===== config.mk =====
export PLATFORM = asap7
export DESIGN_NAME = prio_cust_queue
export DESIGN_NICKNAME = d
export VERILOG_FILES = /design/src/rtl/pcq_pkg.sv /design/src/rtl/pcq_ring.sv /design/src/rtl/prio_cust_queue.sv
export SDC_FILE = /design/constraint.sdc
export NUM_CORES = 1
export LEC_CHECK = 0
export ABC_AREA = 1
export BUFFER_PORTS_ARGS = -buffer_cell BUFx2_ASAP7_75t_R
export CAP_MARGIN = 25
export CORE_MARGIN = 2
export CORE_UTILIZATION = 55
export CORNER = BC
export DETAILED_ROUTE_END_ITERATION = 6
export GPL_ROUTABILITY_DRIVEN = 1
export GPL_TIMING_DRIVEN = 0
export PLACE_DENSITY = 0.73
export REMOVE_ABC_BUFFERS = 1
export SYNTH_ARGS = -nofsm -noshare
export SYNTH_HDL_FRONTEND = slang
export SYNTH_SLANG_ARGS = --single-unit

===== constraint.sdc =====
# times in ps, capacitances in fF
create_clock -name clk -period 336 [get_ports clk]
set_clock_uncertainty 10 [all_clocks]
set_input_delay 33.6 -clock clk [delete_from_list [all_inputs] [get_ports clk]]
set_output_delay 33.6 -clock clk [all_outputs]
set_load 2 [all_outputs]

===== src/rtl/pcq_pkg.sv =====
// Shared constants, class encoding and entry layout for the two-class customer queue.
package pcq_pkg;

  localparam int unsigned PCQ_DT_SZ   = 4;
  localparam int unsigned PCQ_DEPTH   = 4;
  localparam int unsigned PCQ_AGE_LIM = 3;

  typedef enum logic {
    CLS_NRM = 1'b0,
    CLS_VIP = 1'b1
  } pcq_cls_e;

  // Ring storage packs entries as {num, tm}; this struct documents that layout at default width.
  typedef struct packed {
    logic [PCQ_DT_SZ-1:0] num;
    logic [PCQ_DT_SZ-1:0] tm;
  } pcq_entry_t;

endpackage


===== src/rtl/pcq_ring.sv =====
// Single-class circular buffer: storage, head/tail/count, full/empty flags and head data.
module pcq_ring #(
  parameter int unsigned W     = 8,
  parameter int unsigned DEPTH = 4,
  parameter int unsigned CW    = $clog2(DEPTH + 1)
) (
  input  logic          clk,
  input  logic          rst,
  input  logic          push,
  input  logic          pop,
  input  logic [W-1:0]  din,
  output logic [W-1:0]  dout,
  output logic          full,
  output logic          empty,
  output logic [CW-1:0] cnt
);

  localparam int unsigned PW = $clog2(DEPTH);

  logic [W-1:0]  mem_q [DEPTH];
  logic [PW-1:0] head_q, head_d, tail_q, tail_d;
  logic [CW-1:0] cnt_q, cnt_d;
  logic          wr, rd;

  assign full  = (cnt_q == CW'(DEPTH));
  assign empty = (cnt_q == '0);
  assign cnt   = cnt_q;
  assign dout  = mem_q[head_q];

  // Fullness is judged before any same-cycle pop, so a full ring rejects writes even while draining.
  assign wr = push && !full;
  assign rd = pop && !empty;

  always_comb begin
    head_d = head_q;
    tail_d = tail_q;
    cnt_d  = cnt_q;
    if (wr) tail_d = (tail_q == PW'(DEPTH - 1)) ? '0 : tail_q + 1'b1;
    if (rd) head_d = (head_q == PW'(DEPTH - 1)) ? '0 : head_q + 1'b1;
    if (wr && !rd) cnt_d = cnt_q + 1'b1;
    else if (rd && !wr) cnt_d = cnt_q - 1'b1;
  end

  always_ff @(posedge clk) begin
    if (rst) begin
      head_q <= '0;
      tail_q <= '0;
      cnt_q  <= '0;
      mem_q  <= '{default: '0};
    end else begin
      head_q <= head_d;
      tail_q <= tail_d;
      cnt_q  <= cnt_d;
      if (wr) mem_q[tail_q] <= din;
    end
  end

endmodule


===== src/rtl/prio_cust_queue.sv =====
// VIP/normal customer queue with aging arbitration and drop reporting.
// Optional statistics outputs are enabled by defining PCQ_STATS_EN.
module prio_cust_queue
  import pcq_pkg::*;
#(
  parameter int unsigned DT_SZ   = PCQ_DT_SZ,
  parameter int unsigned DEPTH   = PCQ_DEPTH,
  parameter int unsigned CW      = $clog2(DEPTH + 1),
  parameter int unsigned AGE_LIM = PCQ_AGE_LIM
) (
  input  logic             clk,
  input  logic             rst,
  input  logic             we,
  input  logic             wvip,
  input  logic [DT_SZ-1:0] dn,
  input  logic [DT_SZ-1:0] dt,
  input  logic             re,
  output logic             valid,
  output logic [DT_SZ-1:0] qn,
  output logic [DT_SZ-1:0] qt,
  output logic             qvip,
  output logic             full_v,
  output logic             full_n,
  output logic [CW-1:0]    cnt_v,
  output logic [CW-1:0]    cnt_n,
`ifdef PCQ_STATS_EN
  output logic [7:0]       st_enq,
  output logic [7:0]       st_drop,
  output logic [CW-1:0]    st_max,
`endif
  output logic             drop
);

  localparam int unsigned AW = $clog2(AGE_LIM + 1);

  logic [2*DT_SZ-1:0] din, head_v, head_n;
  logic               empty_v, empty_n;
  logic               push_v, push_n, pop_v, pop_n;
  logic               tgt_full;
  pcq_cls_e           sel;
  logic [AW-1:0]      age_q, age_d;
  logic               drop_q;

  assign din    = {dn, dt};
  assign push_v = we && wvip;
  assign push_n = we && !wvip;

  pcq_ring #(.W(2 * DT_SZ), .DEPTH(DEPTH), .CW(CW)) u_ring_v (
    .clk(clk), .rst(rst), .push(push_v), .pop(pop_v), .din(din),
    .dout(head_v), .full(full_v), .empty(empty_v), .cnt(cnt_v)
  );

  pcq_ring #(.W(2 * DT_SZ), .DEPTH(DEPTH), .CW(CW)) u_ring_n (
    .clk(clk), .rst(rst), .push(push_n), .pop(pop_n), .din(din),
    .dout(head_n), .full(full_n), .empty(empty_n), .cnt(cnt_n)
  );

  always_comb begin
    sel = CLS_NRM;
    if (!empty_v && (empty_n || age_q < AW'(AGE_LIM))) sel = CLS_VIP;
  end

  assign valid    = !empty_v || !empty_n;
  assign pop_v    = re && valid && (sel == CLS_VIP);
  assign pop_n    = re && valid && (sel == CLS_NRM);
  assign qvip     = valid && (sel == CLS_VIP);
  assign {qn, qt} = !valid ? '0 : (sel == CLS_VIP) ? head_v : head_n;
  assign tgt_full = wvip ? full_v : full_n;
  assign drop     = drop_q;

  // Age only counts VIP pops that overtook a waiting normal entry.
  always_comb begin
    age_d = age_q;
    if (empty_n || pop_n) age_d = '0;
    else if (pop_v && age_q != AW'(AGE_LIM)) age_d = age_q + 1'b1;
  end

  always_ff @(posedge clk) begin
    if (rst) begin
      age_q  <= '0;
      drop_q <= 1'b0;
    end else begin
      age_q  <= age_d;
      drop_q <= we && tgt_full;
    end
  end

`ifdef PCQ_STATS_EN
  localparam int unsigned CAP = (2 * DEPTH < (2 ** CW) - 1) ? 2 * DEPTH : (2 ** CW) - 1;

  logic [7:0]    st_enq_q, st_drop_q;
  logic [CW-1:0] st_max_q;
  logic [CW:0]   total;

  assign total   = {1'b0, cnt_v} + {1'b0, cnt_n};
  assign st_enq  = st_enq_q;
  assign st_drop = st_drop_q;
  assign st_max  = st_max_q;

  always_ff @(posedge clk) begin
    if (rst) begin
      st_enq_q  <= '0;
      st_drop_q <= '0;
      st_max_q  <= '0;
    end else begin
      if (we && !tgt_full && st_enq_q != '1) st_enq_q <= st_enq_q + 1'b1;
      if (we && tgt_full && st_drop_q != '1) st_drop_q <= st_drop_q + 1'b1;
      if (total > {1'b0, st_max_q})
        st_max_q <= (total > (CW + 1)'(CAP)) ? CW'(CAP) : total[CW-1:0];
    end
  end
`endif

endmodule


==> flow_metrics.env, run 1 <==
export IMPL_cts_buffer_depth=2
export IMPL_grt_pass1_wl_mm=1.74
export IMPL_first_global_vias=3625
export IMPL_overflow=0
export IMPL_numCtsBuffers=9
export IMPL_ff_latch_area_um2=23.6
export IMPL_cts_clk_slew_worst_paths_ps=32
export IMPL_wl_per_cell_um=1.91
export IMPL_rows=38
export IMPL_fin_crit_sh_pct=94.1
export IMPL_io_pin_count=32
export IMPL_synth_compound_area_share_pct=29.1
export IMPL_yosys_warnings=1
export IMPL_syn_avg_cell_area_um2=0.134
export IMPL_final_setup_viol_count=0
export IMPL_die_w_um=14.5
export IMPL_m3WireLength_um=519
export IMPL_max_freq_ghz=3.16
export IMPL_cts_tree="built"
export IMPL_design_area_um2=65.1
export IMPL_fillers=562
export IMPL_worst_slew_pin_slew_ps=118
export IMPL_synth_xor_xnor_area_share_pct=0.531
export IMPL_post_dp_cell_area_um2=62.3
export IMPL_path_cells="NAND2x2, NOR2x1, AOI21x1, AND3x1, NOR2x1, OA21x2, BUFx2"
export IMPL_cts_sink_count=81
export IMPL_cp_slowest_cell="DFFHQNx1"
export IMPL_cp_data_arrival_time_ps=273
export IMPL_yosys_area_top_type="DFFHQNx1"
export IMPL_cp_start_kind="flop"
export IMPL_via_count=4016
export IMPL_wl_m4_um=66
export IMPL_routed_via_density=7.20
export IMPL_cts_root_buf="BUFx2"
export IMPL_ys_ff_latch=81
export IMPL_postSynthCellCount=452
export IMPL_maxCapViolCount=0
export IMPL_syn2layout_area_growth_pct=7.72
export IMPL_m2_length_um=450
export IMPL_synthAdderAreaFrac_pct=0.338
export IMPL_path_class="reg2out"
export IMPL_ys_top_cells_by_area="DFFHQNx1 39%, NAND2x1 13%, OA211x2 9.3%"
export IMPL_min_path_type="in2reg"
export IMPL_p_leak_nw=40.3
export IMPL_synth_comb_area_leader="compound AO/OA/AOI/OAI gates"
export IMPL_core_area_um2=107
export IMPL_dp_hpwl_um=719
export IMPL_grt_max_degree=35
export IMPL_rsz0062_at_grt="no"
export IMPL_drc=0
export IMPL_synth_simple_area_share_pct=23.8
export IMPL_pwr_density_cell_nw_per_um2=18100
export IMPL_clkLatencyLatePin_ps=49
export IMPL_slew_limit_headroom_pct=63.2
export IMPL_vdd_drop_max_mv=9.16
export IMPL_cp_max_fo=18
export IMPL_die_h_um=14.5
export IMPL_outcome="finished clean"
export IMPL_fin_crit_ps=316
export IMPL_first_iter_violations=102
export IMPL_finalPower_w=0.00118
export IMPL_worstPathRequired_ps=292
export IMPL_synth_top_area_share_pct=39.1
export IMPL_slew_viol_final=0
export IMPL_drive_gt1_share_pct=34.0
export IMPL_finalHoldViolCount=0
export IMPL_setup_tns_ps=0
export IMPL_netlist_area_um2=60.5
export IMPL_portBuffers=31
export IMPL_die_area_um2=210
export IMPL_multi_input_area_um2=32.5
export IMPL_synth_distinct_cells=30
export IMPL_slowest_delay_ps=61
export IMPL_grt_usage_pct=6.24
export IMPL_h_tree_depth=3
export IMPL_ant_nets=0
export IMPL_cp_end_kind="primary output"
export IMPL_path_common_cell="NOR2x1"
export IMPL_firstDrtPassIters=2
export IMPL_ys_seq_area_share_pct=39.1
export IMPL_fin_nets=491
export IMPL_start_util_pct=56.5
export IMPL_diodes=0
export IMPL_finalWeightedCongestion=0.550
export IMPL_wirelength_mm=1.07
[critical path: cells and delay by family, from the launching register on]
kind / cells / cell delay, ps
AOI/OAI and AO/OA: 2 / 64
and+or+nand+nor: 4 / 77
DFF: 1 / 61
buffers and inverters: 1 / 15
[metrics by stage]
step	hold WS (ps)	setup WS, ps	util (%)	cells
floorplan	18.9	61.8	-	423
global placement	38.2	16.9	57.8	530
detailed placement	39.0	17.7	58.2	532
CTS	1.25	5.04	60.9	558
global route	1.01	5.26	60.9	558
finish	2.86	19.8	60.9	558
[final timing paths]
| kind | slack [ps] | depth (start not counted) | startpoint | end |
|---|---|---|---|---|
| min | 3 | 4 | wvip | drop |
| min reg2reg | 40 | 2 | age_q[1] | age_q[0] |
| max reg2reg | 54 | 10 | u_ring_n.cnt[0] | u_ring_n.cnt[2] |
| max | 20 | 7 | u_ring_v.cnt[0] | qt[0] |
[state kept, by name, indices dropped and copies added, names as in the netlist]
name             count
u_ring_n.mem_q      32
u_ring_v.mem_q      32
u_ring_n.cnt         3
u_ring_v.cnt         3
age_q                2
u_ring_n.head_q      2
u_ring_n.tail_q      2
u_ring_v.head_q      2
u_ring_v.tail_q      2
drop                 1
[cells in the mapped netlist, drive strengths merged]
| cell type | number |
|---|---|
| XOR2 | 2 |
| NOR2 | 27 |
| OAI21 | 9 |
| FA | 1 |
| OA21 | 28 |
| AOI21 | 33 |
| OA211 | 48 |
| AOI211 | 1 |
| BUF | 29 |
| AND3 | 13 |
| DFFHQN | 81 |
| AND2 | 7 |
| AND4 | 1 |
| AO22 | 2 |
| NAND2 | 98 |
| NAND3 | 4 |
| AO32 | 10 |
| OR4 | 1 |
| INV | 27 |
| AO21 | 30 |
[report_power, final]
group / total (W) / switching, W / internal [W]
registers: 0.000466 / 0.0000565 / 0.000409
clock network: 0.000281 / 0.000138 / 0.000143
logic: 0.000432 / 0.000234 / 0.000198
[final cells by class]
cell class / instances / share of cell area (%)
Multi-Input combinational cell: 315 / 49.9
Sequential cell: 81 / 36.3
Timing Repair Buffer: 43 / 5.22
Tap cell: 76 / 3.40
Clock buffer: 12 / 2.71
Inverter: 27 / 1.95
Clock inverter: 4 / 0.493
[layout by cell type (no fill, tap or decap)]
cell type	n
NAND2x1	88
DFFHQNx1	79
BUFx2	50
OA211x2	48
AOI21x1	33
AO21x1	30
OA21x2	28
NOR2x1	25
INVx1	22
AND3x1	12
NAND2x2	10
AO32x1	10
OAI21x1	9
AND2x2	6
INVx2	4
NAND3x1	4
INVx3	4
NOR2x2	2
AO22x1	2
XOR2x2	2
BUFx24	2
DFFHQNx2	2
AOI211x1	1
AND4x1	1
AND2x4	1
AND3x4	1
OR4x1	1
FAx1	1
BUFx12	1
INVx5	1
BUFx12f	1
BUFx6f	1
[cells by family after synthesis]
family                   Yosys count
AO/OA/AOI/OAI                    161
XOR/XNOR                           2
adder cells (fa/ha/maj)            1
buffers and inverters             56
flip-flops                        81
AND/OR/NAND/NOR                  151
[timing repair]
action                                  CTS  global route
hold buffers                             10             0
endpoints found under the setup margin    8             6
setup buffers                             0             0
hold endpoints to repair                 33             0
resized for setup                         3             1
[routing by layer]
metal | part of all wire, % | GRT usage [%]
M3 | 49 | 12.2
M7 | 0 | 0
M2 | 42 | 14.6
M4 | 6.2 | 1.66
M6 | 0 | 0
M5 | 3.0 | 1.91
Note: power is estimated with default switching activity, not from simulation.
==> run 2: changes to the inputs <==
--- a/config.mk
+++ b/config.mk
@@ -13,7 +13,6 @@
 export CORNER = BC
 export DETAILED_ROUTE_END_ITERATION = 6
 export GPL_ROUTABILITY_DRIVEN = 1
-export GPL_TIMING_DRIVEN = 0
 export PLACE_DENSITY = 0.73
 export REMOVE_ABC_BUFFERS = 1
 export SYNTH_ARGS = -nofsm -noshare
==> flow_metrics.env, run 2 (same netlist as run 1, synthesis figures left out) <==
export IMPL_outcome="finished clean"
export IMPL_cp_max_fo=19
export IMPL_portBuffers=31
export IMPL_first_iter_violations=110
export IMPL_final_setup_viol_count=0
export IMPL_wirelength_mm=1.06
export IMPL_post_place_ws_ps=78.8
export IMPL_vdd_drop_max_mv=8.16
export IMPL_cts_sink_count=81
export IMPL_fin_crit_sh_pct=91.7
export IMPL_h_tree_depth=3
export IMPL_syn2layout_area_growth_pct=6.49
export IMPL_maxCapViolCount=0
export IMPL_fin_ws_ps=27.8
export IMPL_finalHoldViolCount=0
export IMPL_via_count=3995
export IMPL_slew_viol_final=0
export IMPL_clkLatencyLatePin_ps=47
export IMPL_path_cells="BUFx3, INVx1, AO21x1, AO21x1, AND3x1, NOR2x1, OA21x2, BUFx2"
export IMPL_routed_via_density=7.13
export IMPL_fin_nets=493
export IMPL_wl_m4_um=78
export IMPL_slowest_delay_ps=48
export IMPL_firstDrtPassIters=3
export IMPL_grt_pass1_wl_mm=1.74
export IMPL_start_util_pct=56.5
export IMPL_worst_slew_pin_slew_ps=140
export IMPL_layout_commonest_cell="NAND2x1"
export IMPL_cp_start_kind="flop"
export IMPL_path_common_cell="AO21x1"
export IMPL_m2_length_um=460
export IMPL_fin_crit_ps=308
export IMPL_reg_top3="u_ring_n.mem_q: 32 flops, u_ring_v.mem_q: 32 flops"
export IMPL_critPathBufInv=3
export IMPL_core_area_um2=107
export IMPL_ant_nets=0
export IMPL_die_area_um2=210
export IMPL_cp_slowest_cell="INVx1"
export IMPL_overflow=0
export IMPL_setup_tns_ps=0
export IMPL_diodes=0
export IMPL_max_freq_ghz=3.24
export IMPL_p_leak_nw=39.4
export IMPL_cts_buffer_depth=2
export IMPL_fin_util_pct=60.2
export IMPL_die_w_um=14.5
export IMPL_worstPathRequired_ps=292
export IMPL_slew_limit_headroom_pct=56.4
export IMPL_cts_root_buf="BUFx2"
export IMPL_cp_data_arrival_time_ps=265
export IMPL_rows=38
export IMPL_cp_top_family="buffers and inverters"
export IMPL_cp_end_kind="primary output"
export IMPL_final_cell_mix="88 x NAND2x1, 81 x DFFHQNx1, 52 x BUFx2"
export IMPL_wl_per_cell_um=1.90
export IMPL_io_pin_count=32
export IMPL_pwr_density_cell_nw_per_um2=17300
export IMPL_grt_max_degree=60
export IMPL_min_path_type="in2reg"
export IMPL_path_class="reg2out"
export IMPL_cts_clk_slew_worst_paths_ps=28
export IMPL_drc=0
export IMPL_rsz0062_at_grt="no"
export IMPL_numCtsBuffers=9
export IMPL_dp_hpwl_um=728
export IMPL_whs_ps=6.37
export IMPL_die_h_um=14.5
export IMPL_cts_tree="built"
export IMPL_drive_gt1_share_pct=33.5
export IMPL_first_global_vias=3603
export IMPL_grt_usage_pct=6.18
export IMPL_m3WireLength_um=489
export IMPL_finalWeightedCongestion=0.543
-- run 2: cell types whose count changed in the layout (fill, tap and decap cells not counted), moves of 2 or more --
cell      change
BUFx24        -2
BUFx3         +4
INVx3         -2
INVx1         +2
BUFx2         +2
DFFHQNx1      +2
INVx2         -2
BUFx4f        +3
DFFHQNx2      -2
-- run 2: cell type report --
class | count | area [um2]
Clock buffer | 15 | 1.39
Clock inverter | 1 | 0.0729
Fill cell | 572 | 42.5
Inverter | 27 | 1.24
Multi-Input combinational cell | 315 | 32.5
Sequential cell | 81 | 23.6
Tap cell | 76 | 2.22
Timing Repair Buffer | 45 | 3.34
-- run 2: layer usage --
| layer | share of wire, % | vias up | GRT usage (%) |
|---|---|---|---|
| M7 | 0 | - | 0 |
| M6 | 0 | 0 | 0 |
| M5 | 3.1 | 0 | 2.03 |
| M4 | 7.3 | 38 | 1.42 |
| M3 | 46 | 184 | 11.3 |
| M2 | 43 | 2165 | 15.4 |
| M1 | - | 1608 | - |
-- run 2: repair_timing --
action | CTS | global route
hold buffers | 10 | 0
resized for setup | 0 | 0
setup buffers | 0 | 0
hold endpoints to repair | 17 | 0
-- run 2: through the flow --
stage / area, um2 / cells / power, W
finish: 64.4 / 560 / 0.00111
global route: 64.4 / 560 / 0.00115
CTS: 64.4 / 560 / 0.00112
detailed placement: 62.2 / 534 / 0.000917
global placement: 62.2 / 534 / 0.000913
floorplan: 57.4 / 423 / 0.000821
-- run 2: path summary, 6_finish.rpt --
check / from / endpoint / slack [ps] / cells after the start
setup reg to reg: u_ring_n.cnt[0] / u_ring_n.cnt[2] / 81 / 11
setup / recovery: u_ring_v.head_q[0] / qt[1] / 28 / 8
hold / removal: wvip / drop / 6 / 4
hold reg to reg: age_q[1] / age_q[0] / 40 / 2
-- run 2: report_power, final --
| part | internal (W) | switching [W] | total (W) |
|---|---|---|---|
| clock | 0.0000862 | 0.000123 | 0.000210 |
| sequential | 0.000408 | 0.0000395 | 0.000448 |
| combinational | 0.000203 | 0.000252 | 0.000455 |
| total | 0.000697 | 0.000415 | 0.00111 |
-- run 2: worst reg2reg max path, stage delays in order, from the launching register on --
cell and delay [ps]:
DFFHQNx1 64, NAND2x2 28, NOR2x2 15, NOR2x2 24
OAI21x1 18, INVx1 13, FAx1 19, INVx1 15
OAI21x1 11, NAND2x1 12, OAI21x1 9, NOR2x1 9
==> run 3: changes to the inputs <==
==> constraint.sdc (replaced) <==
# times in ps, capacitances in fF
create_clock -name clk -period 290 [get_ports clk]
set_clock_uncertainty 10 [all_clocks]
set_input_delay 29 -clock clk [delete_from_list [all_inputs] [get_ports clk]]
set_output_delay 29 -clock clk [all_outputs]
set_load 2 [all_outputs]
==> flow_metrics.env, run 3 (same netlist as run 1, synthesis figures left out) <==
export IMPL_outcome="finished clean"
export IMPL_p_leak_nw=41.8
export IMPL_first_global_vias=3697
export IMPL_drc=0
export IMPL_worstPathRequired_ps=251
export IMPL_layout_commonest_cell="NAND2x1"
export IMPL_routed_via_density=7.29
export IMPL_slew_limit_headroom_pct=63.6
export IMPL_finalWeightedCongestion=0.548
export IMPL_cts_clk_slew_worst_paths_ps=30
export IMPL_final_setup_viol_count=0
export IMPL_max_freq_ghz=3.62
export IMPL_cts_buffer_depth=2
export IMPL_start_util_pct=56.5
export IMPL_maxCapViolCount=0
export IMPL_numCtsBuffers=9
export IMPL_core_area_um2=107
export IMPL_rows=38
export IMPL_finalHoldViolCount=0
export IMPL_post_place_ws_ps=34.4
export IMPL_cp_max_fo=17
export IMPL_cp_data_arrival_time_ps=237
export IMPL_diodes=0
export IMPL_cts_tree="built"
export IMPL_fin_ws_ps=14.0
export IMPL_fin_crit_sh_pct=95.2
export IMPL_wl_m4_um=71
export IMPL_firstDrtPassIters=2
export IMPL_ant_nets=0
export IMPL_fin_nets=507
export IMPL_pwr_density_cell_nw_per_um2=20900
export IMPL_io_pin_count=32
export IMPL_setup_tns_ps=0
export IMPL_drive_gt1_share_pct=36.9
export IMPL_cp_end_kind="primary output"
export IMPL_vdd_drop_max_mv=10.8
export IMPL_worst_slew_pin_slew_ps=116
export IMPL_fin_util_pct=62.0
export IMPL_clkLatencyLatePin_ps=48
export IMPL_m2_length_um=462
export IMPL_fin_crit_ps=276
export IMPL_reg_top3="u_ring_n.mem_q: 32 flops, u_ring_v.mem_q: 32 flops"
export IMPL_grtUsagem2_pct=15.5
export IMPL_dp_hpwl_um=718
export IMPL_grtUsagem4_pct=1.29
export IMPL_path_class="reg2out"
export IMPL_rsz0062_at_grt="no"
export IMPL_portBuffers=31
export IMPL_wirelength_mm=1.10
export IMPL_m3WireLength_um=531
export IMPL_cts_root_buf="BUFx2"
export IMPL_slew_viol_final=0
export IMPL_die_h_um=14.5
export IMPL_die_w_um=14.5
export IMPL_first_iter_violations=71
export IMPL_cp_start_kind="flop"
export IMPL_overflow=0
export IMPL_min_path_type="in2reg"
export IMPL_h_tree_depth=3
export IMPL_grt_pass1_wl_mm=1.79
export IMPL_cts_sink_count=81
export IMPL_final_cell_mix="88 x NAND2x1, 75 x DFFHQNx1, 53 x BUFx2"
export IMPL_via_count=4183
export IMPL_fillers=567
export IMPL_busiest_layer="M2"
export IMPL_grt_usage_pct=6.44
export IMPL_grt_max_degree=52
export IMPL_wl_per_cell_um=1.91
export IMPL_syn2layout_area_growth_pct=9.72
export IMPL_die_area_um2=210
export IMPL_m3_usage_pct=12.3
## run 3: path summary, 6_finish.rpt
check                  start                end  slack, ps  cells past startpoint
max          u_ring_v.cnt[0]              qn[3]         14                      8
min                    dn[2]  u_ring_n.mem_q[6]          4                      3
max reg2reg  u_ring_n.cnt[1]    u_ring_n.cnt[2]         46                     12
min reg2reg         age_q[1]           age_q[0]         38                      2
## run 3: per-layer routing
metal  up-vias  share of wire [%]
M6           0                  0
M2        2311                 42
M1        1635                  -
M4          39                6.5
M3         198                 48
M5           0                2.9
M7           -                  0
## run 3: metrics by stage
step,total power (W),hold slack [ps],cell area [um2],instances
CTS,0.00135,1.94,65.3,564
global placement,0.00106,34.1,62.4,536
detailed placement,0.00106,34.2,62.4,536
finish,0.00138,3.63,66.3,574
global route,0.00143,0.0810,66.3,574
floorplan,0.000951,14.3,57.4,423
## run 3: critical path, cell delays in order (launching register included)
cell and delay [ps]:
DFFHQNx2 50, NAND2x2 17, NOR2x1 15, AOI21x1 17, BUFx4f 24, AND3x1 23
NOR2x1 8, OA21x2 15, BUFx2 15
## run 3: what timing repair did
action                                  4_1_cts  5_1_grt
gates cloned                                  0        0
hold buffers                                 11        0
endpoints found under the setup margin        6        6
setup buffers                                 1       10
pin swaps                                     0        0
hold endpoints to repair                     65        0
resized for setup                             5        4
## run 3: final cells by class
| class | count | area (um2) | share of cell area (%) |
|---|---|---|---|
| clock buffer | 14 | 1.71 | 2.57 |
| inverter | 27 | 1.25 | 1.89 |
| sequential | 81 | 23.7 | 35.7 |
| timing repair buffer | 59 | 4.64 | 6.99 |
| tap | 76 | 2.22 | 3.34 |
| multi-input combinational | 315 | 32.6 | 49.2 |
| clock inverter | 2 | 0.175 | 0.264 |
## run 3: where the power goes
group | switching, W | leakage (nW) | total (W) | internal, W
sequential | 0.0000357 | 13.5 | 0.000512 | 0.000476
combinational | 0.000316 | 26.8 | 0.000573 | 0.000257
clock | 0.000152 | 1.52 | 0.000299 | 0.000148
